**config.mk**
```make
export PLATFORM = asap7
export DESIGN_NAME = wb_retire_stage_flat
export DESIGN_NICKNAME = d
export VERILOG_FILES = /design/src/rtl/wb_retire_stage_if.sv /design/src/rtl/wb_retire_stage.sv /design/src/flat_wrapper.sv
export SDC_FILE = /design/constraint.sdc
export NUM_CORES = 1
export LEC_CHECK = 0
export CAP_MARGIN = 15
export CORE_MARGIN = 0.75
export CORE_UTILIZATION = 45
export CORNER = WC
export CTS_CLUSTER_SIZE = 25
export DETAILED_ROUTE_END_ITERATION = 10
export DONT_BUFFER_PORTS = 1
export PLACE_DENSITY = 0.72
export SETUP_SLACK_MARGIN = 30.0
export SYNTH_ARGS = -nofsm -noshare
export SYNTH_HDL_FRONTEND = slang
export SYNTH_SLANG_ARGS = --single-unit
```
**constraint.sdc**
```tcl
# times in ps, capacitances in fF
create_clock -name i_clk -period 980 [get_ports i_clk]
set_input_delay 49 -clock i_clk [delete_from_list [all_inputs] [get_ports i_clk]]
set_output_delay 49 -clock i_clk [all_outputs]
set_load 2 [all_outputs]
```
**src/rtl/wb_retire_stage_if.sv**
```systemverilog
// MEM -> WB bundle for the write-back / retirement stage.
// master: the MEM-side driver (pipeline control plus MEM outputs).
// slave:  the write-back stage itself.
interface wb_retire_stage_if #(
    parameter int BITS_SIZE = 32,
    parameter int BITS_REGS = 5,
    parameter int CNT_BITS  = 32
);
    localparam int LANE_BITS = $clog2(BITS_SIZE / 8);

    // Pipeline control
    logic                  i_stall;
    logic                  i_flush;

    // MEM stage outputs
    logic                  i_mem_valid;
    logic                  i_mem_reg_write;
    logic                  i_mem_mem_to_reg;
    logic                  i_mem_lui;
    logic                  i_mem_jal;
    logic                  i_mem_jalr;
    logic                  i_mem_halt;
    logic                  i_mem_zero_extend;
    logic [1:0]            i_mem_load_size;
    logic [LANE_BITS-1:0]  i_mem_addr_lsb;
    logic [BITS_SIZE-1:0]  i_mem_dato_mem;
    logic [BITS_SIZE-1:0]  i_mem_alu;
    logic [BITS_SIZE-1:0]  i_mem_extension;
    logic [BITS_SIZE-1:0]  i_mem_pc8;
    logic [BITS_REGS-1:0]  i_mem_register_dst;

    // Write-back results
    logic                  o_wb_reg_write;
    logic [BITS_SIZE-1:0]  o_wb_data_write;
    logic [BITS_REGS-1:0]  o_wb_register_adrr_result;
    logic [BITS_SIZE-1:0]  o_wb_data_write_ex;
    logic [CNT_BITS-1:0]   o_retired_count;
    logic                  o_halted;

    modport master (
        output i_stall, i_flush,
        output i_mem_valid, i_mem_reg_write, i_mem_mem_to_reg, i_mem_lui,
        output i_mem_jal, i_mem_jalr, i_mem_halt, i_mem_zero_extend,
        output i_mem_load_size, i_mem_addr_lsb, i_mem_dato_mem, i_mem_alu,
        output i_mem_extension, i_mem_pc8, i_mem_register_dst,
        input  o_wb_reg_write, o_wb_data_write, o_wb_register_adrr_result,
        input  o_wb_data_write_ex, o_retired_count, o_halted
    );

    modport slave (
        input  i_stall, i_flush,
        input  i_mem_valid, i_mem_reg_write, i_mem_mem_to_reg, i_mem_lui,
        input  i_mem_jal, i_mem_jalr, i_mem_halt, i_mem_zero_extend,
        input  i_mem_load_size, i_mem_addr_lsb, i_mem_dato_mem, i_mem_alu,
        input  i_mem_extension, i_mem_pc8, i_mem_register_dst,
        output o_wb_reg_write, o_wb_data_write, o_wb_register_adrr_result,
        output o_wb_data_write_ex, o_retired_count, o_halted
    );
endinterface

```
**src/rtl/wb_retire_stage.sv**
```systemverilog
// Write-back / retirement stage of the pipelined MIPS core.
// Holds the MEM/WB register (stall/flush), aligns loads by byte lane,
// builds LUI and link values, counts retired instructions and freezes
// retirement once a HALT reaches write-back.
module wb_retire_stage #(
    parameter int BITS_SIZE = 32,
    parameter int BITS_REGS = 5,
    parameter int LINK_REG  = 31,
    parameter int CNT_BITS  = 32
) (
    input  logic              i_clk,
    input  logic              i_reset,
    wb_retire_stage_if.slave  wb
);
    localparam int LANE_BITS = $clog2(BITS_SIZE / 8);

    typedef enum logic {
        RUN    = 1'b0,
        HALTED = 1'b1
    } state_t;

    typedef struct packed {
        logic                 valid;
        logic                 reg_write;
        logic                 mem_to_reg;
        logic                 lui;
        logic                 jal;
        logic                 jalr;
        logic                 halt;
        logic                 zero_extend;
        logic [1:0]           load_size;
        logic [LANE_BITS-1:0] addr_lsb;
        logic [BITS_SIZE-1:0] dato;
        logic [BITS_SIZE-1:0] alu;
        logic [BITS_SIZE-1:0] extension;
        logic [BITS_SIZE-1:0] pc8;
        logic [BITS_REGS-1:0] register_dst;
    } entry_t;

    entry_t               entry_q, entry_d, mem_entry;
    state_t               state_q, state_d;
    logic [CNT_BITS-1:0]  count_q, count_d;
    logic                 freeze;

    logic [BITS_SIZE-1:0] byte_shift, half_shift, filtered;
    logic [BITS_SIZE-1:0] lui_value, data_to_reg, data_ex;
    logic [BITS_REGS-1:0] wb_addr;
    logic [LANE_BITS-1:0] half_lsb;
    logic signed [7:0]    lane_byte;
    logic signed [15:0]   lane_half;

    // Gather the MEM outputs into one entry for capture.
    always_comb begin
        mem_entry              = '0;
        mem_entry.valid        = wb.i_mem_valid;
        mem_entry.reg_write    = wb.i_mem_reg_write;
        mem_entry.mem_to_reg   = wb.i_mem_mem_to_reg;
        mem_entry.lui          = wb.i_mem_lui;
        mem_entry.jal          = wb.i_mem_jal;
        mem_entry.jalr         = wb.i_mem_jalr;
        mem_entry.halt         = wb.i_mem_halt;
        mem_entry.zero_extend  = wb.i_mem_zero_extend;
        mem_entry.load_size    = wb.i_mem_load_size;
        mem_entry.addr_lsb     = wb.i_mem_addr_lsb;
        mem_entry.dato         = wb.i_mem_dato_mem;
        mem_entry.alu          = wb.i_mem_alu;
        mem_entry.extension    = wb.i_mem_extension;
        mem_entry.pc8          = wb.i_mem_pc8;
        mem_entry.register_dst = wb.i_mem_register_dst;
    end

    // MEM/WB register next state and retirement count.
    // A registered valid HALT already blocks the following load, so the
    // instruction behind a HALT never retires.
    always_comb begin
        freeze  = (state_q == HALTED) || (entry_q.valid && entry_q.halt);
        entry_d = entry_q;
        count_d = count_q;
        if (wb.i_flush) begin
            entry_d = '0;
        end else if (wb.i_stall) begin
            entry_d = entry_q;
        end else if (freeze) begin
            entry_d = '0;
        end else begin
            entry_d = mem_entry;
            if (wb.i_mem_valid) begin
                count_d = count_q + 1'b1;
            end
        end
    end

    // Halt FSM next state: only reset leaves HALTED.
    always_comb begin
        state_d = state_q;
        case (state_q)
            RUN:     if (entry_q.valid && entry_q.halt) state_d = HALTED;
            HALTED:  state_d = HALTED;
            default: state_d = RUN;
        endcase
    end

    // State registers with synchronous reset.
    always_ff @(posedge i_clk) begin
        if (i_reset) begin
            entry_q <= '0;
            state_q <= RUN;
            count_q <= '0;
        end else begin
            entry_q <= entry_d;
            state_q <= state_d;
            count_q <= count_d;
        end
    end

    // Load alignment: pick the addressed lane and extend it.
    always_comb begin
        half_lsb   = {entry_q.addr_lsb[LANE_BITS-1:1], 1'b0};
        byte_shift = entry_q.dato >> {entry_q.addr_lsb, 3'b000};
        half_shift = entry_q.dato >> {half_lsb, 3'b000};
        lane_byte  = byte_shift[7:0];
        lane_half  = half_shift[15:0];
        case (entry_q.load_size)
            2'b00: filtered = entry_q.zero_extend
                            ? {{(BITS_SIZE-8){1'b0}}, lane_byte}
                            : {{(BITS_SIZE-8){lane_byte[7]}}, lane_byte};
            2'b01: filtered = entry_q.zero_extend
                            ? {{(BITS_SIZE-16){1'b0}}, lane_half}
                            : {{(BITS_SIZE-16){lane_half[15]}}, lane_half};
            default: filtered = entry_q.dato;
        endcase
    end

    // Result select, write address and write enable.
    always_comb begin
        lui_value   = (entry_q.extension & BITS_SIZE'(16'hFFFF)) << 16;
        data_to_reg = entry_q.mem_to_reg ? filtered : entry_q.alu;
        data_ex     = entry_q.lui ? lui_value : data_to_reg;
        wb_addr     = entry_q.jal ? BITS_REGS'(LINK_REG) : entry_q.register_dst;

        wb.o_wb_data_write_ex        = data_ex;
        wb.o_wb_data_write           = (entry_q.jal || entry_q.jalr) ? entry_q.pc8 : data_ex;
        wb.o_wb_register_adrr_result = wb_addr;
        wb.o_wb_reg_write            = entry_q.valid
                                     && (entry_q.reg_write || entry_q.jal || entry_q.jalr)
                                     && (wb_addr != '0);
        wb.o_retired_count           = count_q;
        wb.o_halted                  = (state_q == HALTED);
    end
endmodule

```
**src/flat_wrapper.sv**
```systemverilog
// flat-port wrapper written by rule: the top's interface ports become plain ports
module wb_retire_stage_flat 
#(
    parameter int BITS_SIZE = 32,
    parameter int BITS_REGS = 5,
    parameter int LINK_REG  = 31,
    parameter int CNT_BITS  = 32
)
  (i_clk, i_reset, wb_i_stall, wb_i_flush, wb_i_mem_valid, wb_i_mem_reg_write, wb_i_mem_mem_to_reg, wb_i_mem_lui, wb_i_mem_jal, wb_i_mem_jalr, wb_i_mem_halt, wb_i_mem_zero_extend, wb_i_mem_load_size, wb_i_mem_addr_lsb, wb_i_mem_dato_mem, wb_i_mem_alu, wb_i_mem_extension, wb_i_mem_pc8, wb_i_mem_register_dst, wb_o_wb_reg_write, wb_o_wb_data_write, wb_o_wb_register_adrr_result, wb_o_wb_data_write_ex, wb_o_retired_count, wb_o_halted);
  wb_retire_stage_if #(.BITS_SIZE(BITS_SIZE), .BITS_REGS(BITS_REGS), .CNT_BITS(CNT_BITS)) wb_i ();
  input  logic i_clk;
  input  logic i_reset;
  input wire logic [$bits(wb_i.i_stall)-1:0] wb_i_stall;
  input wire logic [$bits(wb_i.i_flush)-1:0] wb_i_flush;
  input wire logic [$bits(wb_i.i_mem_valid)-1:0] wb_i_mem_valid;
  input wire logic [$bits(wb_i.i_mem_reg_write)-1:0] wb_i_mem_reg_write;
  input wire logic [$bits(wb_i.i_mem_mem_to_reg)-1:0] wb_i_mem_mem_to_reg;
  input wire logic [$bits(wb_i.i_mem_lui)-1:0] wb_i_mem_lui;
  input wire logic [$bits(wb_i.i_mem_jal)-1:0] wb_i_mem_jal;
  input wire logic [$bits(wb_i.i_mem_jalr)-1:0] wb_i_mem_jalr;
  input wire logic [$bits(wb_i.i_mem_halt)-1:0] wb_i_mem_halt;
  input wire logic [$bits(wb_i.i_mem_zero_extend)-1:0] wb_i_mem_zero_extend;
  input wire logic [$bits(wb_i.i_mem_load_size)-1:0] wb_i_mem_load_size;
  input wire logic [$bits(wb_i.i_mem_addr_lsb)-1:0] wb_i_mem_addr_lsb;
  input wire logic [$bits(wb_i.i_mem_dato_mem)-1:0] wb_i_mem_dato_mem;
  input wire logic [$bits(wb_i.i_mem_alu)-1:0] wb_i_mem_alu;
  input wire logic [$bits(wb_i.i_mem_extension)-1:0] wb_i_mem_extension;
  input wire logic [$bits(wb_i.i_mem_pc8)-1:0] wb_i_mem_pc8;
  input wire logic [$bits(wb_i.i_mem_register_dst)-1:0] wb_i_mem_register_dst;
  output wire logic [$bits(wb_i.o_wb_reg_write)-1:0] wb_o_wb_reg_write;
  output wire logic [$bits(wb_i.o_wb_data_write)-1:0] wb_o_wb_data_write;
  output wire logic [$bits(wb_i.o_wb_register_adrr_result)-1:0] wb_o_wb_register_adrr_result;
  output wire logic [$bits(wb_i.o_wb_data_write_ex)-1:0] wb_o_wb_data_write_ex;
  output wire logic [$bits(wb_i.o_retired_count)-1:0] wb_o_retired_count;
  output wire logic [$bits(wb_i.o_halted)-1:0] wb_o_halted;
  assign wb_i.i_stall = wb_i_stall;
  assign wb_i.i_flush = wb_i_flush;
  assign wb_i.i_mem_valid = wb_i_mem_valid;
  assign wb_i.i_mem_reg_write = wb_i_mem_reg_write;
  assign wb_i.i_mem_mem_to_reg = wb_i_mem_mem_to_reg;
  assign wb_i.i_mem_lui = wb_i_mem_lui;
  assign wb_i.i_mem_jal = wb_i_mem_jal;
  assign wb_i.i_mem_jalr = wb_i_mem_jalr;
  assign wb_i.i_mem_halt = wb_i_mem_halt;
  assign wb_i.i_mem_zero_extend = wb_i_mem_zero_extend;
  assign wb_i.i_mem_load_size = wb_i_mem_load_size;
  assign wb_i.i_mem_addr_lsb = wb_i_mem_addr_lsb;
  assign wb_i.i_mem_dato_mem = wb_i_mem_dato_mem;
  assign wb_i.i_mem_alu = wb_i_mem_alu;
  assign wb_i.i_mem_extension = wb_i_mem_extension;
  assign wb_i.i_mem_pc8 = wb_i_mem_pc8;
  assign wb_i.i_mem_register_dst = wb_i_mem_register_dst;
  assign wb_o_wb_reg_write = wb_i.o_wb_reg_write;
  assign wb_o_wb_data_write = wb_i.o_wb_data_write;
  assign wb_o_wb_register_adrr_result = wb_i.o_wb_register_adrr_result;
  assign wb_o_wb_data_write_ex = wb_i.o_wb_data_write_ex;
  assign wb_o_retired_count = wb_i.o_retired_count;
  assign wb_o_halted = wb_i.o_halted;
  wb_retire_stage #(.BITS_SIZE(BITS_SIZE), .BITS_REGS(BITS_REGS), .LINK_REG(LINK_REG), .CNT_BITS(CNT_BITS)) u_core (.i_clk(i_clk), .i_reset(i_reset), .wb(wb_i));
endmodule
```
==> Word-level counts from Yosys, hierarchy flattened <==
Index checks and enable logic that the tools add are counted.
{ "totals": {"latch_bits": 0, "mem_count": 0, "word_cells": 46, "input_bits": 149, "romBits": 0, "output_inout_bits": 103, "reg_bits": 162, "ram_bits": 0} }
{ "op_classes": {"reduce_logical": 11, "bitwise": 4, "n_shift": 2, "eq_ne": 1, "div": 0, "n_mul": 0, "n_addsub": 1, "order_cmp": 0, "n_mux": 10} }
{ "op_table": {"columns": ["cell", "count"], "rows": [
  ["two-way mux 32 bit", 5],
  ["two-way mux 145 bit", 1],
  ["one-hot mux 32 bit (2 select lines)", 1],
  ["adder 32 x 1 -> 32 bit, second input constant", 1],
  [">> shifter 32 x 5 -> 16 bit", 1],
  [">> shifter 32 x 5 -> 8 bit", 1],
  ["two-way mux 5 bit", 1],
  ["nonzero test 5 bit", 1],
  ["logical OR 1 bit", 4],
  ["inverter 1 bit", 4],
  ["AND reduction 4 bit", 1],
  ["logical AND 1 bit", 3],
  ["equality test 2 x 1 -> 1 bit, second input constant", 1],
  ["zero test 2 bit", 1],
  ["one-hot mux 1 bit (2 select lines)", 1],
  ["OR reduction 2 bit", 1],
  ["two-way mux 1 bit", 1]
]} }

==> Depth between registers and ports, before layout <==
Gate-level depths: netlist of the first run.
{ "logic_depth": {"depth_word": 6, "mapped_depth": 8, "mapped_depth_nobuf": 5} }

==> Worst setup path after synthesis of the first run <==
Ideal clock, no wire load.
{ "synth_timing": {"kind": "flip-flop to output port", "start": "register u_core.entry_q[134] (netlist bit)", "end": "output port wb_o_wb_data_write[12]", "setup_slack_ps": 508.0, "n_path_buf": 3, "required_ps": 931.0, "path_stages_with_launch": 9, "t_arrival_ps": 423.0, "path_cell_list": "DFFHQNx1 > BUFx3 > NAND2x1 > OA211x2 > OA211x2 > BUFx2 > OR3x1 > AO32x1 > BUFx2"} }
{ "synth_between": {"elab_chain_len": 6, "elab_cells_between_ends": 8, "cone_classes": "2 x shift; 6 x mux"} }
{ "synth_lines": {"columns": ["item", "line_no", "text"], "rows": [
  ["start, declared", "wb_retire_stage.sv:40", "entry_t entry_q, entry_d, mem_entry;"],
  ["start signal, assigned", "wb_retire_stage.sv:110", "entry_q <= entry_d;"],
  [">> shifter 32 x 5 -> 16 bit / >> shifter 32 x 5 -> 8 bit (equally long branches)", "wb_retire_stage.sv:120, wb_retire_stage.sv:119", null],
  ["two-way mux 32 bit (on tied branches)", "wb_retire_stage.sv:128, wb_retire_stage.sv:125", null],
  ["one-hot mux 32 bit (2 select lines) *", "wb_retire_stage.sv:123", "case (entry_q.load_size)"],
  ["two-way mux 32 bit *", "wb_retire_stage.sv:137", "data_to_reg = entry_q.mem_to_reg ? filtered : entry_q.alu;"],
  ["two-way mux 32 bit *", "wb_retire_stage.sv:138", "data_ex = entry_q.lui ? lui_value : data_to_reg;"],
  ["two-way mux 32 bit *", "wb_retire_stage.sv:142", "wb.o_wb_data_write = (entry_q.jal || entry_q.jalr) ? entry_q.pc8 : data_ex;"],
  ["end, declared", "flat_wrapper.sv:31", "output wire logic [$bits(wb_i.o_wb_data_write)-1:0] wb_o_wb_data_write;"]
]} }
Every way passes the cells marked *; elsewhere a longest branch is shown, timed or not.

==> Final worst setup path of the first run <==
{ "layout_timing": {"start": "register u_core.entry_q[134] (netlist bit)", "end": "output port wb_o_wb_data_write[10]"} }
Same word-level chain as after synthesis.

==> results.md, run 1 <==
* Status: finished, final reports clean
* Synth area leaders: DFFHQNx1 37%, AO22x1 14%, AND2x2 12%, INVx1 5.6%, BUFx2 5.4%
* Total gr overflow at 0
* Post-DP HPWL at between 2 and 2.5 mm
* Area of all placed cells without fillers at between 150 and 200 um2
* CTS root buf: BUFx4
* Vias in the first global route at 9415
* Fin. max-slew vios at 0
* Max-slew headroom at 0.1362
* Clock Pin Slew Worst Setup and Hold Paths at 26 ps
* Dominant cell type by area after synthesis: DFFHQNx1
* Worst setup margin at ~270 ps
* Unrepaired setup endpoints after global routing: false
* Final hold violations at 0
* Nets@finish at 1412
* Warnings, synthesis at 1
* Worst path buffer plus inverter count at 0
* Slowest Stage Delay on Critical Path at 191 ps
* Via count at 10.58k
* Worst Path Class, Setup: flip-flop to primary output
* Critical path's slowest cell: DFFHQNx2
* Number of buffers created by CTS at 17
* First-pass GRT wire length at a little under 5 mm
* Pin count of the biggest net entering global routing at 117
* Area delta synth->final at 17.82%
* Row Count at 62
* Fin cells at between 1k and 1.5k
* Crit path cell chain: NAND2x1 -> OA211x2 -> OA211x2 -> OR3x1 -> AO32x1
* Tcrit/Tclk final at 0.7238
* DRT Pass-1 Iters at 5
* Antenna Cells at 0
* Worst skew pair latency at 127 ps
* Most common cell after layout, fill and taps aside: BUFx2
* M2 wire length at roughly 1.2 mm
* Synth Cell Area at roughly 130 um2
* Design Power at 0.3608 mW
* Lkg Pwr at a little under 2000 nW
* Die Wd at 18.45 um
* CTS Buffer Depth at 2
* Sequential share of the synthesized area at 0.3653
* Mean Syn Cell Area at 0.1228 um2
* Port buffer count at 0
* I/O pin cnt at around 250
* HP Start: wb_i_mem_register_dst[2]
* M4 WL post-DR at 418 um
* Commonest non-fill, non-tap cells in the layout: 290 x BUFx2, 177 x AND2x2, 165 x INVx1
* Setup slack, reg-to-reg at 434 ps
* Fmax at 1.410 GHz
* Routability cong. at between 0.5 and 0.6
* DRC viols at 0
* Worst R2R Start: u_core.entry_q[144]$_SDFFE_PP0N_
* Area post-placement at between 100 and 150 um2
* Hold slack at 6.546 ps
* Dpl cells at 1086
* Share of cells above drive strength 1 at 0.4490
* Crit. End Element: primary output
* ANT nets after route at 0
* Async SR Flop Fraction at 0
* Drt via density at ~7.6
* Worst Reg-to-Reg Cells at 6
* Min Tclk post-route at just over 700 ps
* DR WL/cell at 2.340 um
* Top cell by count, worst path: OA211x2
* Worst hold-check path type: input port to flip-flop
* Final wirelength at roughly 3.3 mm
* M3 wire length at 1.510 mm
* Crit path required time at about 930 ps
* Initial DRC count at 266
* Total negative setup slack at 0 ps
* Synth cell types at 32
* TritonCTS clock tree: built
* CP Max Fanout at 38
* Mapped Cells at 1053
* Die area at around 340 um2
* Max rail drop VDD at 1085 uV
* CTS H-tree depth at 4
* PD cells at 2368 mW/mm2
* Total core area at 282.9 um2
* Hold path endpoint: u_core.entry_q[2]$_SDFFE_PP0N_
* Worst EP arrival at 660 ps
* Worst r2r dst: u_core.wb.o_retired_count[29]$_SDFFE_PP0P_
* Slew @ Worst Pin at 276.4 ps
* Pre-CTS setup slack at 411.4 ps
* Hold Path Depth at 4
* Main synth FF type: DFFHQNx1
* MaxCap Viol Count at 0
* Clk sinks at 162
* Mapped Nets at 1202
* FF+latch count, synth at ~160
* Startpoint type of the worst setup path: flip-flop
* Layout Skew at 9.323 ps
* Final setup fails at 0
* Chip height at 18.45 um
* Total Routing Usage GR at 0.1116
* Final Util at 0.5385
* Top Family by Delay on Critical Path: compound AO/OA/AOI/OAI gates
* Top cell type's share of synthesized area at 0.3653
* Starting Density at 0.4571
## how the worst max path moves through the flow
stage	from	end	slack (ps)	cells past startpoint
after detailed placement	u_core.entry_q[134]$_SDFFE_PP0N_	wb_o_wb_data_write[9]	411	5
final	u_core.entry_q[134]$_SDFFE_PP0N_	wb_o_wb_data_write[10]	271	5
after CTS	u_core.entry_q[134]$_SDFFE_PP0N_	wb_o_wb_data_write[9]	273	5
after global routing	u_core.entry_q[134]$_SDFFE_PP0N_	wb_o_wb_data_write[12]	247	5
after global placement	u_core.entry_q[134]$_SDFFE_PP0N_	wb_o_wb_data_write[9]	415	5
after floorplan	u_core.entry_q[134]$_SDFFE_PP0N_	wb_o_wb_data_write[12]	508	8
## registers in the layout, indices dropped and copies added (netlist names)
register	count
u_core.wb.o_halted	1
u_core.entry_q	129
u_core.wb.o_retired_count	32
## report_power, final
group          switching (mW)  internal, mW
clock                  0.0593        0.0847
combinational          0.0242        0.0286
sequential            0.00306         0.159
## metal layers
layer / up-vias / GRT usage / share of wire
M7: - / 0 / 0
M3: 880 / 0.2139 / 0.46
M1: 4000 / - / -
M2: 5540 / 0.2582 / 0.37
M5: 0 / 0.03375 / 0.041
M6: 0 / 0 / 0
M4: 163 / 0.04113 / 0.13
## synth_stat cells (18+ instances only)
master and count:
AND2x2 177, NOR2x1 23, INVx1 165, OA211x2 20, AND3x1 28, AO221x1 39, AO21x1 28, OR4x1 18
NAND2x1 45, OR3x1 27, DFFHQNx1 162, BUFx2 96, AO22x1 137
## final cells by class
| type | instances | area, um2 |
|---|---|---|
| Clock inverter | 5 | 0.4374 |
| Multi-Input combinational cell | 627 | 67.55 |
| Inverter | 165 | 7.217 |
| Fill cell | 1400 | 130.6 |
| Sequential cell | 162 | 47.30 |
| Tap cell | 124 | 3.616 |
| Clock buffer | 25 | 4.986 |
| Timing Repair Buffer | 290 | 21.27 |
## worst min-delay path, delay by kind of cell
family / cells / cell delay [ps]
buffers and inverters: 2 / 50
AO/OA/AOI/OAI: 1 / 29
AND/OR/NAND/NOR: 1 / 27
## cells by family (layout without fill, tap and decap cells)
kind of cell,count (synthesis),after routing,synth area share
and+or+nand+nor,339,339,0.2362
DFF,162,162,0.3653
AOI/OAI and AO/OA,276,276,0.2713
xor gates and xnor gates,12,12,0.01488
buffers and inverters,264,485,0.1124
## what timing repair did
item                                   4_1_cts  5_1_grt
endpoints found under the hold margin      134       44
hold buffers                               224       58
setup buffers                                0        0
Power figures use the tool's default switching activity.
==> inputs of run 2 (changes only) <==
==> constraint.sdc (replaced) <==
# times in ps, capacitances in fF
create_clock -name i_clk -period 690 [get_ports i_clk]
set_input_delay 34.5 -clock i_clk [delete_from_list [all_inputs] [get_ports i_clk]]
set_output_delay 34.5 -clock i_clk [all_outputs]
set_load 2 [all_outputs]
==> results.md, run 2 (synthesized netlist as in run 1, its figures left out) <==
* Clock Pin Slew Worst Setup and Hold Paths at 24 ps (-2 ps)
* Port buffer count at 0 (unchanged)
* Worst EP arrival at 594 ps (-67 ps)
* Final hold violations at 0 (unchanged)
* DR WL/cell at 2.231 um (-4.7%)
* Design Power at 0.5265 mW (+46%)
* Status: finished, final reports clean
* Register Area at 47.30 um2 (unchanged)
* I/O pin cnt at 252 (unchanged)
* Via count at 11.02k (+4.1%)
* DRC viols at 0 (unchanged)
* Startpoint type of the worst setup path: flip-flop
* Final wirelength at 3.384 mm (+3.5%)
* Worst skew pair latency at 127 ps (about the same)
* Multi-input gate area at 67.55 um2 (unchanged)
* Antenna Cells at 0 (unchanged)
* Die area at 340.5 um2 (unchanged)
* Number of buffers created by CTS at 17 (unchanged)
* Die Wd at 18.45 um (unchanged)
* DRT Pass-1 Iters at 6 (+1)
* Crit. End Element: primary output
* Row Count at 62 (unchanged)
* First-pass GRT wire length at 4.826 mm (about the same)
* Fillers at 1401 (+0.071%)
* Routability cong. at 0.5651 (-0.26%)
* HP Start: wb_i_stall
* Hold slack at 4.038 ps (-2.508 ps)
* Post-DP HPWL at 2.125 mm (-0.45%)
* Most common cell after layout, fill and taps aside: BUFx2
* Area delta synth->final at 24.81%
* Share of cells above drive strength 1 at 0.4961 (+0.04707)
* Unrepaired setup endpoints after global routing: false
* Fin. max-slew vios at 0 (unchanged)
* Lkg Pwr at 2185 nW (+13%)
* CP Max Fanout at 26 (-32%)
* Tcrit/Tclk final at 0.9105
* Min Tclk post-route at 628.2 ps
* PD cells at 3261 mW/mm2 (+38%)
* Chip height at 18.45 um (unchanged)
* Crit path required time at 656 ps (-276 ps)
* Max rail drop VDD at 1901 uV (+75%)
* Vias in the first global route at 9275 (-1.5%)
* ANT nets after route at 0 (unchanged)
* Commonest non-fill, non-tap cells in the layout: 407 x BUFx2, 177 x AND2x2, 165 x INVx1
* Worst hold-check path type: input port to flip-flop
* Worst Path Class, Setup: flip-flop to primary output
* Initial DRC count at 329 (+24%)
* Clk sinks at 162 (unchanged)
* CTS root buf: BUFx4
* Nets@finish at 1529 (+8.3%)
* TritonCTS clock tree: built
* Slew @ Worst Pin at 280.6 ps (+4.197 ps)
* CTS H-tree depth at 4 (unchanged)
* CTS Buffer Depth at 2 (unchanged)
* Flip-flop count of the largest register after layout at 129 (unchanged)
* Pin count of the biggest net entering global routing at 135 (+15%)
* Final setup fails at 0 (unchanged)
* Setup slack, reg-to-reg at 165 ps (-269 ps)
* Drt via density at 7.266 (-4.0%)
* Fmax at 1.592 GHz
* Worst R2R Start: u_core.entry_q[144]$_SDFFE_PP0N_
* Total negative setup slack at 0 ps (unchanged)
* MaxCap Viol Count at 0 (unchanged)
* Starting Density at 0.4571 (unchanged)
* Layout Skew at 9.142 ps (-0.1813 ps)
* Total core area at 282.9 um2 (unchanged)
* Total gr overflow at 0 (unchanged)
* Total Routing Usage GR at 0.1118 (+0.0002323)
* Max-slew headroom at 0.1231 (-0.01312)
* Setup crit start: u_core.entry_q[134]$_SDFFE_PP0N_
* Biggest register: u_core.entry_q
## run 2: cell count changes in the layout (fill, tap and decap cells not counted), sizes merged
cell,previous run,this run
INV,170,169
BUF,315,435
## run 2: metal layers
metal  wire length (um)  GRT usage  vias to the layer above
M1                    -          -                     4236
M2                 1184     0.2538                     5736
M3                 1627     0.2109                      880
M4                  433    0.04067                      170
M5                  137    0.04407                        0
M6                    0          0                        0
M7                    0          0                        -
## run 2: final timing paths
check                                                                  end  cells after the start
worst max-delay path                                wb_o_wb_data_write[11]                      6
worst min-delay path                       u_core.entry_q[46]$_SDFFE_PP0N_                      4
worst max register to register  u_core.wb.o_retired_count[29]$_SDFFE_PP0P_                      6
worst min register to register   u_core.wb.o_retired_count[4]$_SDFFE_PP0P_                      2
## run 2: power by group
group	internal [mW]	switching, mW	leakage (nW)
registers	0.226	0.00383	422
logic	0.0439	0.0343	1640
clock network	0.133	0.0836	120
total	0.403	0.122	2180
## run 2: repair_timing
| item | in CTS | in global routing |
|---|---|---|
| hold buffers | 225 | 174 |
| endpoints found under the setup margin | 0 | 0 |
| hold endpoints to repair | 142 | 60 |
| resized for setup | 0 | 0 |
| setup buffers | 0 | 0 |
## run 2: cell type report
cell class,count,area share
clock buffer,28,0.03441
clock inverter,4,0.002078
inverter,165,0.04471
multi-input combinational,627,0.4185
sequential,162,0.2930
tap,124,0.02240
timing repair buffer,407,0.1849
## run 2: critical path: stages (launching register included)
cell and delay [ps]:
DFFHQNx2 122, BUFx2 115, NAND2x1 29, OA21x2 33, AO22x1 48, OR3x1 55
AO32x1 59
## run 2: through the flow
step                      instances    util  area [um2]  setup WS (ps)
after floorplan                1053       -       129.3          228.3
after global placement         1086  0.4469       126.4          186.3
after detailed placement       1086  0.4469       126.4          183.2
after CTS                      1343  0.5257       148.7          68.74
after global routing           1517  0.5705       161.4          41.30
final                          1517  0.5705       161.4          61.78
==> inputs of run 3 (changes only) <==
==> constraint.sdc (replaced) <==
# times in ps, capacitances in fF
create_clock -name i_clk -period 810 [get_ports i_clk]
set_input_delay 40.5 -clock i_clk [delete_from_list [all_inputs] [get_ports i_clk]]
set_output_delay 40.5 -clock i_clk [all_outputs]
set_load 2 [all_outputs]
==> results.md, run 3 (synthesized netlist as in run 1, its figures left out) <==
* Final Util at 0.5685 (-0.002010)
* CTS H-tree depth at 4 (unchanged)
* Fmax at about 1.4 GHz
* Worst hold-check path type: input port to flip-flop
* Top cell by count, worst path: OA211x2
* I/O pin cnt at 252 (unchanged)
* Crit path cell chain: NAND2x1 -> OA211x2 -> OA211x2 -> OR3x1 -> AO32x1
* Final hold violations at 0 (unchanged)
* Flip-flop count of the largest register after layout at 129 (unchanged)
* PD cells at 2749 mW/mm2 (-16%)
* CTS Buffer Depth at 2 (unchanged)
* Post-DP HPWL at 2.112 mm (-0.61%)
* Die area at 340.5 um2 (unchanged)
* Pin count of the biggest net entering global routing at 132 (-2.2%)
* Final wirelength at 3.439 mm (+1.6%)
* Worst Path Class, Setup: flip-flop to primary output
* Setup Fix Bufs, Post-CTS at 0 (unchanged)
* Worst path buffer plus inverter count at 0 (-1)
* Hold_buf cts at 225 (unchanged)
* Most common cell after layout, fill and taps aside: BUFx2
* Design Power at 0.4422 mW (-16%)
* TritonCTS clock tree: built
* Worst EP arrival at 663 ps (+69 ps)
* ANT nets after route at 0 (unchanged)
* MaxCap Viol Count at 0 (unchanged)
* Clk sinks at 162 (unchanged)
* Slew @ Worst Pin at 278.6 ps (-1.973 ps)
* CP Max Fanout at 38 (+46%)
* Vias in the first global route at 9368 (+1.0%)
* Tcrit/Tclk final at 0.8679
* DRC viols at 0 (unchanged)
* First-pass GRT wire length at 4.921 mm (+2.0%)
* Port buffer count at 0 (unchanged)
* Lkg Pwr at 2173 nW (-0.55%)
* CTS root buf: BUFx4
* Number of buffers created by CTS at 17 (unchanged)
* DR WL/cell at 2.271 um (+1.8%)
* Top Family by Delay on Critical Path: compound AO/OA/AOI/OAI gates
* Nets@finish at 1526 (-0.20%)
* Area delta synth->final at 24.37%
* Final setup fails at 0 (unchanged)
* Crit. End Element: primary output
* Fin cells at 1514 (-0.20%)
* Antenna Cells at 0 (unchanged)
* Total negative setup slack at 0 ps (unchanged)
* Biggest register: u_core.entry_q
* Chip height at 18.45 um (unchanged)
* Starting Density at 0.4571 (unchanged)
* Total Routing Usage GR at 0.1142 (+0.002416)
* Initial DRC count at 281 (-15%)
* Total gr overflow at 0 (unchanged)
* Total core area at 282.9 um2 (unchanged)
* Min Tclk post-route at 703.0 ps
* Startpoint type of the worst setup path: flip-flop
* Layout Skew at 8.121 ps (-1.020 ps)
* Commonest non-fill, non-tap cells in the layout: 405 x BUFx2, 177 x AND2x2, 165 x INVx1
* Worst skew pair latency at 126 ps (about the same)
* Status: finished, final reports clean
* Max rail drop VDD at 1364 uV (-28%)
* Share of cells above drive strength 1 at 0.4950 (-0.001088)
* Unrepaired setup endpoints after global routing: false
* Crit path required time at 770 ps (+114 ps)
* Fin. max-slew vios at 0 (unchanged)
* Critical path's slowest cell: DFFHQNx2
* Fillers at 1383 (-1.3%)
* Dpl cells at 1085 (-0.092%)
* Die Wd at 18.45 um (unchanged)
* Slowest Stage Delay on Critical Path at 190 ps (+68 ps)
* Routability cong. at 0.5702 (+0.90%)
* Row Count at 62 (unchanged)
* Via count at 11.13k (+0.95%)
* Max-slew headroom at 0.1292 (+0.006166)
* DRT Pass-1 Iters at 4 (-2)
* Clock Pin Slew Worst Setup and Hold Paths at 24 ps (about the same)
* Drt via density at 7.349 (+1.2%)
run 3: cell types whose count changed in the layout (fill, tap and decap cells not counted):
cell / previous run / this run
BUFx3: 1 / 0
BUFx8: 0 / 1
BUFx24: 2 / 1
INVx6: 1 / 2
INVx3: 3 / 2
BUFx2: 407 / 405
BUFx10: 21 / 20
BUFx6f: 1 / 0
BUFx4f: 0 / 2
run 3: worst reg2reg max path, delay by kind of cell (launching register included):
kind / cells / stage delay, ps
compound gates: 2 / 60
buf+inv: 1 / 29
flops: 1 / 98
simple gates: 3 / 332
run 3: path summary, 6_finish.rpt:
path,startpoint,end,slack (ps),depth (start not counted)
setup / recovery,u_core.entry_q[134]$_SDFFE_PP0N_,wb_o_wb_data_write[9],107,5
hold / removal,i_reset,u_core.wb.o_retired_count[30]$_SDFFE_PP0P_,15,5
setup reg to reg,u_core.entry_q[144]$_SDFFE_PP0N_,u_core.wb.o_retired_count[29]$_SDFFE_PP0P_,271,6
hold reg to reg,u_core.wb.o_retired_count[31]$_SDFFE_PP0P_,u_core.wb.o_retired_count[31]$_SDFFE_PP0P_,104,2
run 3: final cells by class:
type / count / area (um2) / share of cell area
tap: 124 / 3.616 / 0.02248
clock inverter: 4 / 0.3791 / 0.002357
timing repair buffer: 404 / 29.64 / 0.1843
clock buffer: 28 / 5.147 / 0.03200
inverter: 165 / 7.217 / 0.04487
sequential: 162 / 47.30 / 0.2941
multi-input combinational: 627 / 67.55 / 0.4200
run 3: routing by layer:
layer | part of all wire | vias to the layer above | wire, um | track usage
M1 | - | 4230 | - | -
M2 | 0.35 | 5766 | 1197 | 0.2619
M6 | 0 | 0 | 0 | 0
M5 | 0.044 | 0 | 153 | 0.04383
M7 | 0 | - | 0 | 0
M4 | 0.13 | 174 | 454 | 0.04032
M3 | 0.48 | 957 | 1634 | 0.2154
run 3: power breakdown:
part	total, mW	internal [mW]	switching (mW)
clock network	0.176	0.103	0.0726
registers	0.197	0.192	0.00372
logic	0.0697	0.0376	0.0305
total	0.442	0.333	0.107
run 3: through the flow:
| stage | worst slack, ps | hold slack [ps] | cell area, um2 |
|---|---|---|---|
| 5_1_grt | 83.39 | 11.90 | 160.8 |
| 3_5_place_dp | 246.6 | 32.73 | 126.3 |
| 2_1_floorplan | 346.5 | 34.29 | 129.3 |
| 6_report | 107.0 | 14.99 | 160.8 |
| 3_3_place_gp | 252.8 | 32.72 | 126.3 |
| 4_1_cts | 105.0 | -56.31 | 148.3 |
